===== config.mk =====
export PLATFORM = asap7
export DESIGN_NAME = uart_tx_scheduler_flat
export DESIGN_NICKNAME = d
export VERILOG_FILES = /design/src/rtl/uart_sched_pkg.sv /design/src/rtl/uart_tx_scheduler_if.sv /design/src/rtl/uart_rr_arbiter.sv /design/src/rtl/uart_tx_scheduler.sv /design/src/flat_wrapper.sv
export SDC_FILE = /design/constraint.sdc
export NUM_CORES = 1
export LEC_CHECK = 0
export ABC_AREA = 1
export BUFFER_PORTS_ARGS = -buffer_cell BUFx4_ASAP7_75t_R
export CAP_MARGIN = 10
export CORE_UTILIZATION = 40
export CORNER = TC
export CTS_CLUSTER_DIAMETER = 25
export DETAILED_ROUTE_END_ITERATION = 10
export PLACE_DENSITY = 0.66
export SETUP_SLACK_MARGIN = 40.0
export SLEW_MARGIN = 25
export SYNTH_ARGS = -nofsm -noshare
export SYNTH_HDL_FRONTEND = slang
export SYNTH_SLANG_ARGS = --single-unit

===== constraint.sdc =====
# times in ps, capacitances in fF
create_clock -name clk -period 1065 [get_ports clk]
set_input_delay 266.25 -clock clk [delete_from_list [all_inputs] [get_ports clk]]
set_output_delay 266.25 -clock clk [all_outputs]
set_load 0.5 [all_outputs]

===== src/rtl/uart_sched_pkg.sv =====
// Shared types and sizing helpers for the UART transmit scheduler.
package uart_sched_pkg;

    typedef enum logic [1:0] {
        IDLE      = 2'd0,
        ISSUE     = 2'd1,
        WAIT_BUSY = 2'd2,
        WAIT_DONE = 2'd3
    } sched_state_e;

    localparam int BURST_W = 8;

    // A single requester index still needs one bit, so the width never drops to zero.
    function automatic int gid_width(input int n);
        return (n <= 2) ? 1 : $clog2(n);
    endfunction

endpackage


===== src/rtl/uart_tx_scheduler_if.sv =====
// Requester-side and transmitter-side signals of the scheduler, grouped as one bundle.
// Requester handshake: req[i] with data/last is held until ack[i] pulses; the next byte may follow one cycle later.
interface uart_tx_scheduler_if
    import uart_sched_pkg::*;
#(
    parameter int N_REQ = 4
);
    localparam int GW = gid_width(N_REQ);

    logic [N_REQ-1:0]   req;
    logic [8*N_REQ-1:0] data;
    logic [N_REQ-1:0]   last;
    logic [N_REQ-1:0]   ack;
    logic               tx_data_valid;
    logic [7:0]         tx_data;
    logic               tx_busy;
    logic [GW-1:0]      grant_id;
    logic               active;

    modport master (
        output req, data, last, tx_busy,
        input  ack, tx_data_valid, tx_data, grant_id, active
    );

    modport slave (
        input  req, data, last, tx_busy,
        output ack, tx_data_valid, tx_data, grant_id, active
    );

endinterface


===== src/rtl/uart_rr_arbiter.sv =====
// Rotating-priority picker: the first asserted request at or after ptr, wrapping modulo N_REQ.
module uart_rr_arbiter
    import uart_sched_pkg::*;
#(
    parameter int N_REQ = 4,
    localparam int GW   = gid_width(N_REQ)
) (
    input  logic [N_REQ-1:0] req,
    input  logic [GW-1:0]    ptr,
    output logic [GW-1:0]    winner,
    output logic             found
);

    logic [GW-1:0] idx;

    always_comb begin
        winner = '0;
        found  = 1'b0;
        idx    = '0;
        for (int i = 0; i < N_REQ; i++) begin
            idx = GW'((int'(ptr) + i) % N_REQ);
            if (!found && req[idx]) begin
                winner = idx;
                found  = 1'b1;
            end
        end
    end

endmodule


===== src/rtl/uart_tx_scheduler.sv =====
// Round-robin, frame-locked sharing of one UART transmitter among N_REQ byte streams.
// Every output is a register; a byte is launched on the edge that enters ISSUE.
module uart_tx_scheduler
    import uart_sched_pkg::*;
#(
    parameter int N_REQ     = 4,
    parameter int MAX_BURST = 16
) (
    input  logic               clk,
    input  logic               rst_n,
    input  logic               en,
    uart_tx_scheduler_if.slave bus,
    output sched_state_e       state
);

    localparam int GW = gid_width(N_REQ);
    localparam logic [BURST_W-1:0] BURST_LIMIT = BURST_W'(MAX_BURST);
    localparam logic [GW-1:0]      LAST_ID     = GW'(N_REQ - 1);

    sched_state_e       state_q, state_d;
    logic [GW-1:0]      ptr_q, ptr_d, grant_q, grant_d, winner, sel;
    logic               found, issue;
    logic [BURST_W-1:0] burst_q, burst_d;
    logic               last_q, last_d, active_q, active_d, valid_q, valid_d;
    logic [N_REQ-1:0]   ack_q, ack_d;
    logic [7:0]         data_q, data_d;

    uart_rr_arbiter #(.N_REQ(N_REQ)) u_arb (
        .req    (bus.req),
        .ptr    (ptr_q),
        .winner (winner),
        .found  (found)
    );

    always_ff @(posedge clk or negedge rst_n) begin
        if (!rst_n) begin
            state_q  <= IDLE;
            ptr_q    <= '0;
            grant_q  <= '0;
            burst_q  <= '0;
            last_q   <= 1'b0;
            active_q <= 1'b0;
            valid_q  <= 1'b0;
            ack_q    <= '0;
            data_q   <= '0;
        end else begin
            state_q  <= state_d;
            ptr_q    <= ptr_d;
            grant_q  <= grant_d;
            burst_q  <= burst_d;
            last_q   <= last_d;
            active_q <= active_d;
            valid_q  <= valid_d;
            ack_q    <= ack_d;
            data_q   <= data_d;
        end
    end

    always_comb begin
        state_d  = state_q;
        ptr_d    = ptr_q;
        grant_d  = grant_q;
        burst_d  = burst_q;
        last_d   = last_q;
        active_d = active_q;
        valid_d  = 1'b0;
        ack_d    = '0;
        data_d   = data_q;
        issue    = 1'b0;
        sel      = grant_q;

        if (!en) begin
            // Abort: drop the grant but keep the pointer so fairness is preserved.
            state_d  = IDLE;
            active_d = 1'b0;
            burst_d  = '0;
        end else begin
            case (state_q)
                IDLE: begin
                    if (!bus.tx_busy && found) begin
                        grant_d  = winner;
                        active_d = 1'b1;
                        burst_d  = '0;
                        sel      = winner;
                        issue    = 1'b1;
                        state_d  = ISSUE;
                    end
                end
                ISSUE: begin
                    burst_d = (burst_q == '1) ? burst_q : burst_q + BURST_W'(1);
                    state_d = WAIT_BUSY;
                end
                WAIT_BUSY: begin
                    if (bus.tx_busy) state_d = WAIT_DONE;
                end
                WAIT_DONE: begin
                    if (!bus.tx_busy) begin
                        if (!last_q && (burst_q < BURST_LIMIT) && bus.req[grant_q]) begin
                            issue   = 1'b1;
                            state_d = ISSUE;
                        end else begin
                            active_d = 1'b0;
                            ptr_d    = (grant_q == LAST_ID) ? '0 : grant_q + GW'(1);
                            state_d  = IDLE;
                        end
                    end
                end
                default: state_d = IDLE;
            endcase
        end

        // Byte, its end-of-frame flag and the ack are all taken on the edge entering ISSUE.
        if (issue) begin
            valid_d    = 1'b1;
            ack_d[sel] = 1'b1;
            data_d     = bus.data[int'(sel)*8 +: 8];
            last_d     = bus.last[sel];
        end
    end

    assign bus.ack           = ack_q;
    assign bus.tx_data_valid = valid_q;
    assign bus.tx_data       = data_q;
    assign bus.grant_id      = grant_q;
    assign bus.active        = active_q;
    assign state             = state_q;

endmodule


===== src/flat_wrapper.sv =====
// flat-port wrapper written by rule: the top's interface ports become plain ports
module uart_tx_scheduler_flat import uart_sched_pkg::*;
#(
    parameter int N_REQ     = 4,
    parameter int MAX_BURST = 16
)
  (clk, rst_n, en, state, bus_req, bus_data, bus_last, bus_tx_busy, bus_ack, bus_tx_data_valid, bus_tx_data, bus_grant_id, bus_active);
  uart_tx_scheduler_if #(.N_REQ(N_REQ)) bus_i ();
  input  logic clk;
  input  logic rst_n;
  input  logic en;
  output sched_state_e state;
  input wire logic [$bits(bus_i.req)-1:0] bus_req;
  input wire logic [$bits(bus_i.data)-1:0] bus_data;
  input wire logic [$bits(bus_i.last)-1:0] bus_last;
  input wire logic [$bits(bus_i.tx_busy)-1:0] bus_tx_busy;
  output wire logic [$bits(bus_i.ack)-1:0] bus_ack;
  output wire logic [$bits(bus_i.tx_data_valid)-1:0] bus_tx_data_valid;
  output wire logic [$bits(bus_i.tx_data)-1:0] bus_tx_data;
  output wire logic [$bits(bus_i.grant_id)-1:0] bus_grant_id;
  output wire logic [$bits(bus_i.active)-1:0] bus_active;
  assign bus_i.req = bus_req;
  assign bus_i.data = bus_data;
  assign bus_i.last = bus_last;
  assign bus_i.tx_busy = bus_tx_busy;
  assign bus_ack = bus_i.ack;
  assign bus_tx_data_valid = bus_i.tx_data_valid;
  assign bus_tx_data = bus_i.tx_data;
  assign bus_grant_id = bus_i.grant_id;
  assign bus_active = bus_i.active;
  uart_tx_scheduler #(.N_REQ(N_REQ), .MAX_BURST(MAX_BURST)) u_core (.clk(clk), .rst_n(rst_n), .en(en), .bus(bus_i), .state(state));
endmodule

* Word level (Yosys, flattened, before mapping)
Cells that the tools add are included.
** Storage, ports and cells
- Output and inout port bits :: 18
- Register bits :: 29
- Logic and storage cells :: 102
** Operators by class
- Multiplexer cells :: 48
- Shifts and indexed selects :: 1
- Equality and inequality tests :: 12
- Bitwise gates (word level) :: 2
- Magnitude comparators :: 8
- Add/subtract/negate cells :: 5
- Reductions and logical operators :: 17
** Operators by type and width (count)
- 32-bit by 6-bit indexed part select with 8-bit output :: 1
- 2-bit two-way mux :: 12
- 8-bit two-way mux :: 3
- 1-bit two-way mux :: 21
- 2-bit by 3-bit less-than comparator with 1-bit output, second input constant :: 6
- 8-bit case mux with 2 select lines :: 1
- 1-bit binary-select mux with 2-bit select :: 6
- 3-bit != test, second input constant :: 4
- 8-bit by 1-bit adder with 8-bit output, second input constant :: 1
- 8-bit equality test, second input constant :: 1
- 8-bit by 5-bit less-than comparator with 1-bit output, second input constant :: 1
- 2-bit case mux with 4 select lines :: 1
- 4-bit AND reduction :: 2
- 1-bit logical AND :: 7
- 2-bit equality test, second input constant :: 3
- 3-bit by 1-bit != test with 1-bit output, second input constant :: 2
- 3-bit AND reduction :: 2
- 1-bit zero test :: 5
- 2-bit by 1-bit adder with 2-bit output, second input constant :: 2
- 2-bit adder, second input constant :: 2
- 4-bit two-way mux :: 1
- 1-bit case mux with 2 select lines :: 2
- 3-bit by 2-bit != test with 1-bit output, second input constant :: 1
- 1-bit demux with 2-bit select :: 1
- 4 further kinds :: 5

* Depth between registers and ports, before layout
Gate-level depths: netlist (run 1).
- Depth in word-level cells :: 21
- Depth in mapped cells :: 16

* Cells and area by module
A second synthesis (run 1) with hierarchy kept.
** Second synthesis, totals
- Cells, all modules :: 306
- Area, all modules :: 39.322 um^2
** By module, submodules not included
- uart_tx_scheduler :: area each 34.555 um^2, cells each 260, seq. area each 10.993 um^2, times used 1
- uart_rr_arbiter :: area each 4.768 um^2, cells each 46, seq. area each 0.000 um^2, times used 1

* Worst setup path before layout (run 1)
Ideal clock, no wire load.
- Kind :: input to register
- Start point :: in bus_req[2]
- End point :: reg u_core.data_q[1], in the netlist u_core.bus.tx_data[1]
- Buffers on the path :: 2
- Required time :: 1040.5 ps
- Stages on the path :: 15
- Path slack :: 538.2 ps
- Library setup time :: 24.5 ps
- Arrival :: 502.3 ps
- Cells stage by stage :: INVx1 NAND2x1 NAND2x2 NAND2x2 NAND2x2 INVx2 NAND2x2 NAND2x2 AOI21x1 BUFx6f BUFx12f NAND2x2 AOI21x1 NOR2x1 AOI21x1
** Between the ends
- Cells in the longest elaborated chain, start to end :: 17
- Elaborated cells between the ends (all ways) :: 35
- Classes of those cells :: shift: 1; mux: 26; reduce/logical: 8
** Ends and longest elaborated chain
- from (decl) :: line flat_wrapper.sv:13 : input wire logic [$bits(bus_i.req)-1:0] bus_req;
- 1-bit binary-select mux with 2-bit select :: line uart_rr_arbiter.sv:22 : if (!found && req[idx]) begin
- 1-bit two-way mux (implied by the code) :: line uart_rr_arbiter.sv:22
- 1-bit two-way mux :: line uart_rr_arbiter.sv:22
- 1-bit zero test :: line uart_rr_arbiter.sv:22
- 1-bit logical AND :: line uart_rr_arbiter.sv:22
- 1-bit two-way mux :: line uart_rr_arbiter.sv:22
- 1-bit zero test :: line uart_rr_arbiter.sv:22
- 1-bit logical AND :: line uart_rr_arbiter.sv:22
- 1-bit two-way mux :: line uart_rr_arbiter.sv:22
- 1-bit zero test :: line uart_rr_arbiter.sv:22
- 1-bit logical AND :: line uart_rr_arbiter.sv:22
- 1-bit two-way mux :: line uart_rr_arbiter.sv:22
- 1-bit logical AND :: line uart_tx_scheduler.sv:80 : if (!bus.tx_busy && found) begin
- 2-bit two-way mux :: line uart_tx_scheduler.sv:80
- 2-bit two-way mux :: line uart_tx_scheduler.sv:78 : case (state_q)
- 2-bit two-way mux
- 32-bit by 6-bit indexed part select with 8-bit output :: line uart_tx_scheduler.sv:116 : data_d = bus.data[int'(sel)*8 +: 8];
- to (signal assigned) :: line uart_tx_scheduler.sv:55 : data_q <= data_d;
- to (decl) :: line uart_tx_scheduler.sv:26 : logic [7:0] data_q, data_d;
Parallel ways exist; a longest one is shown, timed or not. The select of a mux whose other input is x is not followed.
A chain may end at the register's enable or synchronous reset.

* Final worst setup path (run 1)
- Start point :: in bus_req[3]
- End point :: reg u_core.data_q[2], in the netlist u_core.bus.tx_data[2]
Same word-level chain as after synthesis.

==> results of run 1 <==
==> worst reg2reg max path: stages (launching register included) <==
cell and delay [ps]:
DFFASRHQNx1 147, INVx4 49, NAND2x1 34, NAND2x2 19, NAND2x2 20, OAI21x1 13, NOR2x1 27, NAND2x1 17
OAI21x1 91, NAND2x1 30, AOI21x1 20, NOR2x1 18, AOI21x1 13
==> sequential cells by signal (all words and copies together), names as in the netlist <==
name                      count
u_core.burst_q                8
u_core.bus.ack                4
u_core.bus.active             1
u_core.bus.grant_id           2
u_core.bus.tx_data            8
u_core.bus.tx_data_valid      1
u_core.last_q                 1
u_core.ptr_q                  2
u_core.state                  2
==> layout make-up <==
cell class                 instances  share of cell area, %
multi-input combinational        207                  48.90
sequential                        29                  24.11
inverter                          45                  4.605
tap                               70                  4.477
timing repair buffer              62                  13.85
clock buffer                       8                  1.279
tie                               29                  2.782
==> layout by cell type, fill, tap and decap left out, drive strengths merged, types with 2 or more instances in the layout <==
master     netlist  layout
XOR2             4       4
BUF             11      70
DFFASRHQN       29      29
TIEHI            1      29
AOI21           39      39
AND2            12      12
AOI211           2       2
NOR2            39      39
AO22             4       4
NAND3            2       2
NAND2           68      68
AND3             5       5
AO21            10      10
OAI21           11      11
INV             45      45
OA21             6       6
==> stage by stage <==
step / instances / power [uW] / hold slack (ps)
after floorplan: 321 / 192.7 / 59.32
after global placement: 442 / 205.4 / 60.56
after detailed placement: 442 / 206.1 / 61.65
after CTS: 450 / 223.8 / 60.32
after global routing: 450 / 232.7 / 63.71
final: 450 / 221.4 / 60.10
==> power by group through the flow <==
| stage | Combinational, uW | Clock [uW] | Sequential, uW |
|---|---|---|---|
| after floorplan | 146 | 0 | 46.2 |
| after global placement | 153 | 0 | 52.3 |
| after detailed placement | 154 | 0 | 52.5 |
| after CTS | 154 | 18.3 | 51.7 |
| after global routing | 161 | 19.4 | 52.6 |
| final | 152 | 17.9 | 51.5 |
==> cells by family (layout without fill, tap and decap cells) <==
kind of cell	after synthesis	count (layout)	share of synthesized area (%)
AOI/OAI and AO/OA	74	74	22.67
xor gates and xnor gates	4	4	1.720
buffers and inverters	56	115	10.63
DFF	29	29	29.48
other	1	29	0.1173
and+or+nand+nor	129	129	35.38
==> routing by layer <==
metal	routed length [um]	part of all wire, %	vias up
M5	36	5.4	0
M2	262	40	1334
M6	0	0	0
M3	304	46	107
M4	59	8.9	37
M7	0	0	-
M1	-	-	1059
==> final timing paths <==
path / from / to
min in group asynchronous: rst_n / u_core.burst_q[5]$_DFFE_PN0P_
min: u_core.burst_q[3]$_DFFE_PN0P_ / u_core.burst_q[3]$_DFFE_PN0P_
max in group asynchronous: rst_n / u_core.burst_q[3]$_DFFE_PN0P_
max: bus_req[3] / u_core.bus.tx_data[2]$_DFFE_PN0P_
min reg2reg: u_core.burst_q[3]$_DFFE_PN0P_ / u_core.burst_q[3]$_DFFE_PN0P_
max reg2reg: u_core.ptr_q[0]$_DFFE_PN0P_ / u_core.bus.tx_data[2]$_DFFE_PN0P_
==> flow_summary.ini, run 1 <==
[clock_tree]
cts_setup_buffers = 0
clk_root_buffer_cell = BUFx2
clk_pin_slew_worst_paths_ps = 25
clock_latency_ps = 49
cts_inserted_buffers = 5
h-tree-depth = 2
cts_resized = 0
ctsHoldBuffers = 0
clockBufferDepth = 2
cts.sinks = 29
tritoncts = built

[sta]
slew_violations = 0
min_period_ps = 572.1
setup_violations = 0
layout_setup_ws_ps = 492.9
rsz0062_at_grt = no
max_slew_margin_pct = 34.51
tns_ps = 0
hold_viol_final = 0
tightest_slew_ps = 209.6
fmax_mhz = 1748
period_share_pct = 53.72
clock-skew-final_ps = 3.735

[power_and_ir_drop]
power_leakage_uw = 0.03169
netSwitchingPower_uw = 114.3
intPower_uw = 107.0
pwr-share-comb_pct = 68.7
cellPowerDensity_nw_per_um2 = 4856
swShare_pct = 51.65
seq_power_share_pct = 23.3
clkPwrFrac_pct = 8.1
ir_worst_vdd_uv = 1313

[floorplanning]
start_util_pct = 41.06
rows = 35
io_pins = 62
dieWidth_um = 11.66
core_um2 = 90.83
die_y_um = 11.66
fp.dieArea_um2 = 135.9

[worst_hold_path]
hold_depth = 1
worstHoldPathType = register to register

[drt]
drtIter0Drc = 25
drtAntennaViolNets = 0
wl_um = 663
dr_total_vias = 2537
dr.pass1.iters = 3
post_drt_via_cell_ratio = 5.638
post-route-drc-count = 0
wl_per_cell_um = 1.473

[logic_synthesis]
synth_area_leaders = DFFASRHQNx1 29%, AOI21x1 12%, NAND2x1 11%, NAND2x2 9.0%, NOR2x1 7.7%
synth_most_common_cell = NAND2x1
ys_warn_count = 1
synthCells = 293
synth_top_area_cell = DFFASRHQNx1
synth_top_area_share_pct = 29.48
synth_area_per_cell_um2 = 0.1273
synth_cell_types = 31
synth_flop_cell = DFFASRHQNx1
synth_area_um2 = 37.30
synth_commonest_cells = 45 x NAND2x1, 40 x INVx1, 39 x AOI21x1
seq_area_frac_synth_pct = 29.48
async_flop_share_pct = 100.0
synth-seq-cells = 29

[setup_path]
ff2ff_setup_slack_ps = 548
crit_fanout = 20
cpMaxStageDelayCell = OAI21x1
crit_chain = BUFx4 > INVx1 > NAND2x1 > NAND2x1 > NAND2x1 > OAI21x1 > NOR2x1 > NAND2x1 > OAI21x1 > NAND2x1 > AOI21x1 > NOR2x1 > AOI21x1
cp_num_cells = 13
crit_path_end_kind = register
worst_path_largest_cell_delay_ps = 91
path_common_cell = NAND2x1
cp-start-kind = input port
rr_worst_depth = 12
cp_top_family = simple AND/OR/NAND/NOR gates
crit_arrival_ps = 600
worstSetupPathType = input port to register
critPathBufInv = 2
worstPathRequired_ps = 1093

[place]
hpwl_um = 556.8
io_buffers = 61
dpl_cell_area_um2 = 45.01
gp_congestion = 0.5432
pre_cts_ws_ps = 439.4

[cells_and_area]
design_area_um2 = 45.59
synthToLayoutAreaGrowth_pct = 22.24
finalNetCount = 423
multi_input_area_um2 = 22.29
register_area_um2 = 10.99
antennaDiodeCount = 0
n_fill_cell = 518
final_util_pct = 50.19
drive_gt1_share_pct = 33.95

[job]
maxCapViolCount = 0

[global_route]
grt_max_degree = 30
grt_pass1_wl_um = 1153
grt_pass1_vias = 2535
grt.busiest_layer = M2
grt_util_m4_pct = 2.394
globalRoutem3Util_pct = 11.79
overflow = 0
grt.total_usage_pct = 6.410
use_m2_pct = 14.66

[outcome]
outcome = complete, no violations
Note: power is estimated with default switching activity, not from simulation.
==> inputs of run 2 (changes only) <==
Settings changed: ABC_AREA 1 to 0, PLACE_DENSITY 0.66 to 0.68.
Clock period 1065 ps to 580 ps, I/O delays scaled along.
==> flow_summary.ini, run 2 <==
[power_and_ir_drop]
intPower_uw = 145.8
cellPowerDensity_nw_per_um2 = 6002
pwr-share-comb_pct = 45.9
power_uw = 225.1
swShare_pct = 35.22
ir_worst_vdd_uv = 1337
power_leakage_uw = 0.02591
clkPwrFrac_pct = 20.4
seq_power_share_pct = 33.7
netSwitchingPower_uw = 79.28

[drt]
wl_per_cell_um = 1.737
wl_m4_um = 40
wl_m2_um = 251
dr_wl_m3_um = 275
drtAntennaViolNets = 0
wl_um = 613
post-route-drc-count = 0
post_drt_via_cell_ratio = 6.346
drtIter0Drc = 76
dr_total_vias = 2240
dr.pass1.iters = 2

[worst_hold_path]
worstHoldPathType = register to register

[clock_tree]
clk_pin_slew_worst_paths_ps = 28
cts_inserted_buffers = 5
cts.sinks = 29
cts_resized = 0
clock_latency_ps = 51
clockBufferDepth = 2
ctsHoldBuffers = 0
h-tree-depth = 2
cts_setup_buffers = 0
tritoncts = built
clk_root_buffer_cell = BUFx2

[floorplanning]
start_util_pct = 41.75
core_um2 = 67.36
io_pins = 62
rows = 30
dieWidth_um = 10.39
die_y_um = 10.39
fp.dieArea_um2 = 107.8

[sta]
rsz0062_at_grt = no
tns_ps = 0
fmax_mhz = 2521
holdWs_ps = 59.73
clock-skew-final_ps = 5.210
hold_viol_final = 0
min_period_ps = 396.6
max_slew_margin_pct = 73.69
layout_setup_ws_ps = 183.4
slew_violations = 0
tightest_slew_ps = 84.18
setup_violations = 0
period_share_pct = 68.39

[global_route]
grt_max_degree = 30
grt_pass1_wl_um = 976
overflow = 0
grt_pass1_vias = 2036
grt.total_usage_pct = 7.098

[setup_path]
cp-start-kind = input port
critPathBufInv = 2
worstPathRequired_ps = 612
crit_fanout = 19
crit_arrival_ps = 429
cpMaxStageDelayCell = OR4x2
worstSetupPathType = input port to register
crit_path_end_kind = register
worst_path_largest_cell_delay_ps = 59
crit_chain = BUFx4 > OR4x2 > NAND3x2 > NAND2x2 > AND2x2 > INVx2 > AO221x1 > AO31x2
cp_top_family = simple AND/OR/NAND/NOR gates

[logic_synthesis]
synth_top_area_cell = DFFASRHQNx1
synth_flop_cell = DFFASRHQNx1
seq_area_frac_synth_pct = 39.09
synth_top_area_share_pct = 39.09
synth_area_leaders = DFFASRHQNx1 39%, AO221x1 5.7%, OA211x2 5.4%, INVx1 4.8%, AO21x1 4.7%
synth-seq-cells = 29
ys_warn_count = 1
synth_area_per_cell_um2 = 0.1385
synthCells = 203
async_flop_share_pct = 100.0
synth_most_common_cell = INVx1
synth_cell_types = 34
synth_commonest_cells = 31 x INVx1, 29 x DFFASRHQNx1, 15 x AO21x1
synth_area_um2 = 28.13

[place]
dpl_cell_area_um2 = 36.65
hpwl_um = 480.6
pre_cts_ws_ps = 133.5
io_buffers = 61
gp_congestion = 0.5239

[cells_and_area]
finalNetCount = 336
layout_commonest_cell = BUFx4
antennaDiodeCount = 0
synthToLayoutAreaGrowth_pct = 33.33
design_area_um2 = 37.50
drive_gt1_share_pct = 38.91
mostFrequentLayoutCells = 61 x BUFx4, 31 x INVx1, 29 x DFFASRHQNx1, 29 x TIEHIx1, 15 x AO21x1

[job]
maxCapViolCount = 0

[outcome]
outcome = complete, no violations
run 2: cell count changes after synthesis, sizes merged, moves of 5 or more:
| cell | change |
|---|---|
| AO21 | +5 |
| OAI21 | -6 |
| AOI21 | -37 |
| AO221 | +11 |
| INV | -11 |
| NAND2 | -59 |
| NOR2 | -27 |
| AND3 | +8 |
| OA211 | +12 |
| OR3 | +7 |
run 2: final cells by class:
class	count	area, um^2
sequential	29	10.99
tap	60	1.750
timing repair buffer	62	6.313
tie	29	1.268
fill	393	29.86
clock buffer	8	0.8456
inverter	34	1.531
multi-input combinational	131	14.80
run 2: path summary, 6_finish.rpt:
kind | slack, ps | cells after the start | end | from
max | 183 | 8 | u_core.bus.tx_data[0]$_DFFE_PN0P_ | bus_req[2]
min | 60 | 1 | u_core.burst_q[7]$_DFFE_PN0P_ | u_core.burst_q[7]$_DFFE_PN0P_
max reg2reg | 245 | 6 | u_core.bus.tx_data[5]$_DFFE_PN0P_ | u_core.burst_q[5]$_DFFE_PN0P_
min reg2reg | 60 | 1 | u_core.burst_q[7]$_DFFE_PN0P_ | u_core.burst_q[7]$_DFFE_PN0P_
max in group asynchronous | 451 | 1 | u_core.bus.tx_data[1]$_DFFE_PN0P_ | rst_n
min in group asynchronous | 98 | 1 | u_core.burst_q[2]$_DFFE_PN0P_ | rst_n
run 2: cells by family after synthesis:
| logic type | count (synthesis) | share of synthesized area [%] |
|---|---|---|
| other cells | 1 | 0.1555 |
| xor+xnor | 1 | 0.5702 |
| simple gates | 62 | 21.15 |
| flops | 29 | 39.09 |
| buf+inv | 42 | 8.139 |
| compound gates | 68 | 30.90 |
run 2: power groups by stage:
| stage | Clock (uW) | Combinational (uW) | Sequential [uW] |
|---|---|---|---|
| 2_1_floorplan | 0 | 76.7 | 73.7 |
| 3_5_place_dp | 0 | 103 | 77.3 |
| 3_3_place_gp | 0 | 103 | 77.4 |
| 5_1_grt | 48.4 | 108 | 76.9 |
| 4_1_cts | 46.5 | 104 | 75.9 |
| 6_report | 45.9 | 103 | 75.9 |
run 2: routing by layer:
layer / GRT usage, % / up-vias / part of all wire, %
M4: 2.678 / 55 / 6.5
M2: 16.46 / 1196 / 41
M6: 0 / 0 / 0
M1: - / 869 / -
M5: 3.636 / 0 / 7.7
M7: 0 / - / 0
M3: 12.33 / 120 / 45
run 2: per-stage QoR:
stage	util, %	std cells
finish	55.67	353
global placement	54.42	345
floorplan	-	231
detailed placement	54.42	345
CTS	55.67	353
global route	55.67	353
==> inputs of run 3 (changes only) <==
Settings changed: PLACE_DENSITY 0.68 to 0.7.
Clock period 580 ps to 350 ps, I/O delays scaled along.
==> flow_summary.ini, run 3 (synthesis results as in run 2) <==
[floorplanning]
io_pins = 62
start_util_pct = 41.75
core_um2 = 67.36
die_y_um = 10.39
rows = 30
dieWidth_um = 10.39
fp.dieArea_um2 = 107.8

[outcome]
outcome = complete, no violations

[clock_tree]
tritoncts = built
cts.sinks = 29
cts_inserted_buffers = 5
clk_pin_slew_worst_paths_ps = 28
clock_latency_ps = 51
h-tree-depth = 2
cts_resized = 0
clockBufferDepth = 2
clk_root_buffer_cell = BUFx2

[global_route]
grt_pass1_wl_um = 999
overflow = 0
grt.total_usage_pct = 7.242
grt_pass1_vias = 2206
grt_max_degree = 30

[setup_path]
r2r_start = u_core.state[0]$_DFFE_PN0P_
crit_chain = AND3x2 > AND3x2 > NAND2x1 > AND2x4 > INVx2 > AO221x1 > AO31x2
cpMaxStageDelayCell = DFFASRHQNx1
cp-start-kind = register
path_common_cell = AND3x2
ff2ff_setup_slack_ps = 51
crit_arrival_ps = 333
worstSetupPathType = register to register
worstPathRequired_ps = 384
crit_path_end_kind = register
crit_fanout = 12
worst_path_largest_cell_delay_ps = 81
crit_start = u_core.state[0]$_DFFE_PN0P_
reg2reg_to = u_core.last_q$_DFFE_PN0P_
rr_worst_depth = 7

[drt]
dr_total_vias = 2328
dr.pass1.iters = 2
wl_um = 624
drtAntennaViolNets = 0
post-route-drc-count = 0
wl_per_cell_um = 1.700
drtIter0Drc = 40
post_drt_via_cell_ratio = 6.343

[place]
hpwl_um = 499.9
io_buffers = 61
gp_congestion = 0.5272
pre_cts_ws_ps = 5.722

[sta]
tns_ps = 0
slew_violations = 0
setup_violations = 0
tightest_slew_ps = 77.59
clock-skew-final_ps = 4.646
min_period_ps = 298.9
layout_setup_ws_ps = 51.08
fmax_mhz = 3345
holdWs_ps = 42.02
max_slew_margin_pct = 75.75
period_share_pct = 85.41
hold_viol_final = 0
rsz0062_at_grt = no

[worst_hold_path]
worstHoldPathType = input port to asynchronous set/reset pin

[power_and_ir_drop]
ir_worst_vdd_uv = 2341
power_uw = 387.8
power_leakage_uw = 0.02805
cellPowerDensity_nw_per_um2 = 9966

[cells_and_area]
finalNetCount = 350
layout_commonest_cell = BUFx4
drive_gt1_share_pct = 42.02
mostFrequentLayoutCells = 61 x BUFx4, 31 x INVx1, 29 x DFFASRHQNx1, 29 x TIEHIx1, 15 x AO21x1
antennaDiodeCount = 0
synthToLayoutAreaGrowth_pct = 38.36

[job]
maxCapViolCount = 0
[run 3: cell types whose count changed in the layout (fill, tap and decap cells not counted), sizes merged]
cell / before / now
BUF: 70 / 84
[run 3: how the worst max path moves through the flow]
stage,depth (start not counted),slack (ps),to
floorplan,6,37,u_core.bus.tx_data[1]$_DFFE_PN0P_
global placement,9,7,u_core.last_q$_DFFE_PN0P_
detailed placement,9,6,u_core.last_q$_DFFE_PN0P_
CTS,2,42,bus_grant_id[0]
global route,6,41,u_core.bus.tx_data[3]$_DFFE_PN0P_
finish,7,51,u_core.last_q$_DFFE_PN0P_
[run 3: worst max-delay path: cells and delay by family, from the launching register on]
| kind | cells | cell delay (ps) |
|---|---|---|
| AO/OA/AOI/OAI | 2 | 57 |
| buffers and inverters | 1 | 21 |
| flip-flops | 1 | 81 |
| AND/OR/NAND/NOR | 4 | 122 |
[run 3: where the power goes]
group	total (uW)	switching [uW]	internal (uW)
registers	123	19.7	103
logic	189	79.3	109
clock network	76.3	35.2	41.1
total	388	134	254
[run 3: area by class of cell]
class,instances,area (um^2)
Tie cell,29,1.268
Sequential cell,29,10.99
Multi-Input combinational cell,131,14.87
Fill cell,367,28.45
Timing Repair Buffer,76,7.655
Inverter,34,1.531
Clock buffer,8,0.8456
Tap cell,60,1.750
[run 3: metrics by stage]
step | cell area [um^2] | cells | utilization (%)
floorplan | 29.42 | 231 | -
global placement | 37.46 | 352 | 55.61
detailed placement | 37.46 | 352 | 55.61
CTS | 38.30 | 360 | 56.86
global route | 38.91 | 367 | 57.77
finish | 38.91 | 367 | 57.77
[run 3: routing by layer]
layer,global-route usage (%),vias up,wire length [um]
M2,15.47,1243,233
M3,13.16,133,282
M6,0,0,0
M7,0,-,0
M4,2.306,55,45
M1,-,897,-
M5,4.874,0,63
[run 3: what timing repair did]
action | 4_1_cts | 5_1_grt
setup endpoints to repair | 0 | 9
hold buffers | 0 | 0
setup buffers | 0 | 7
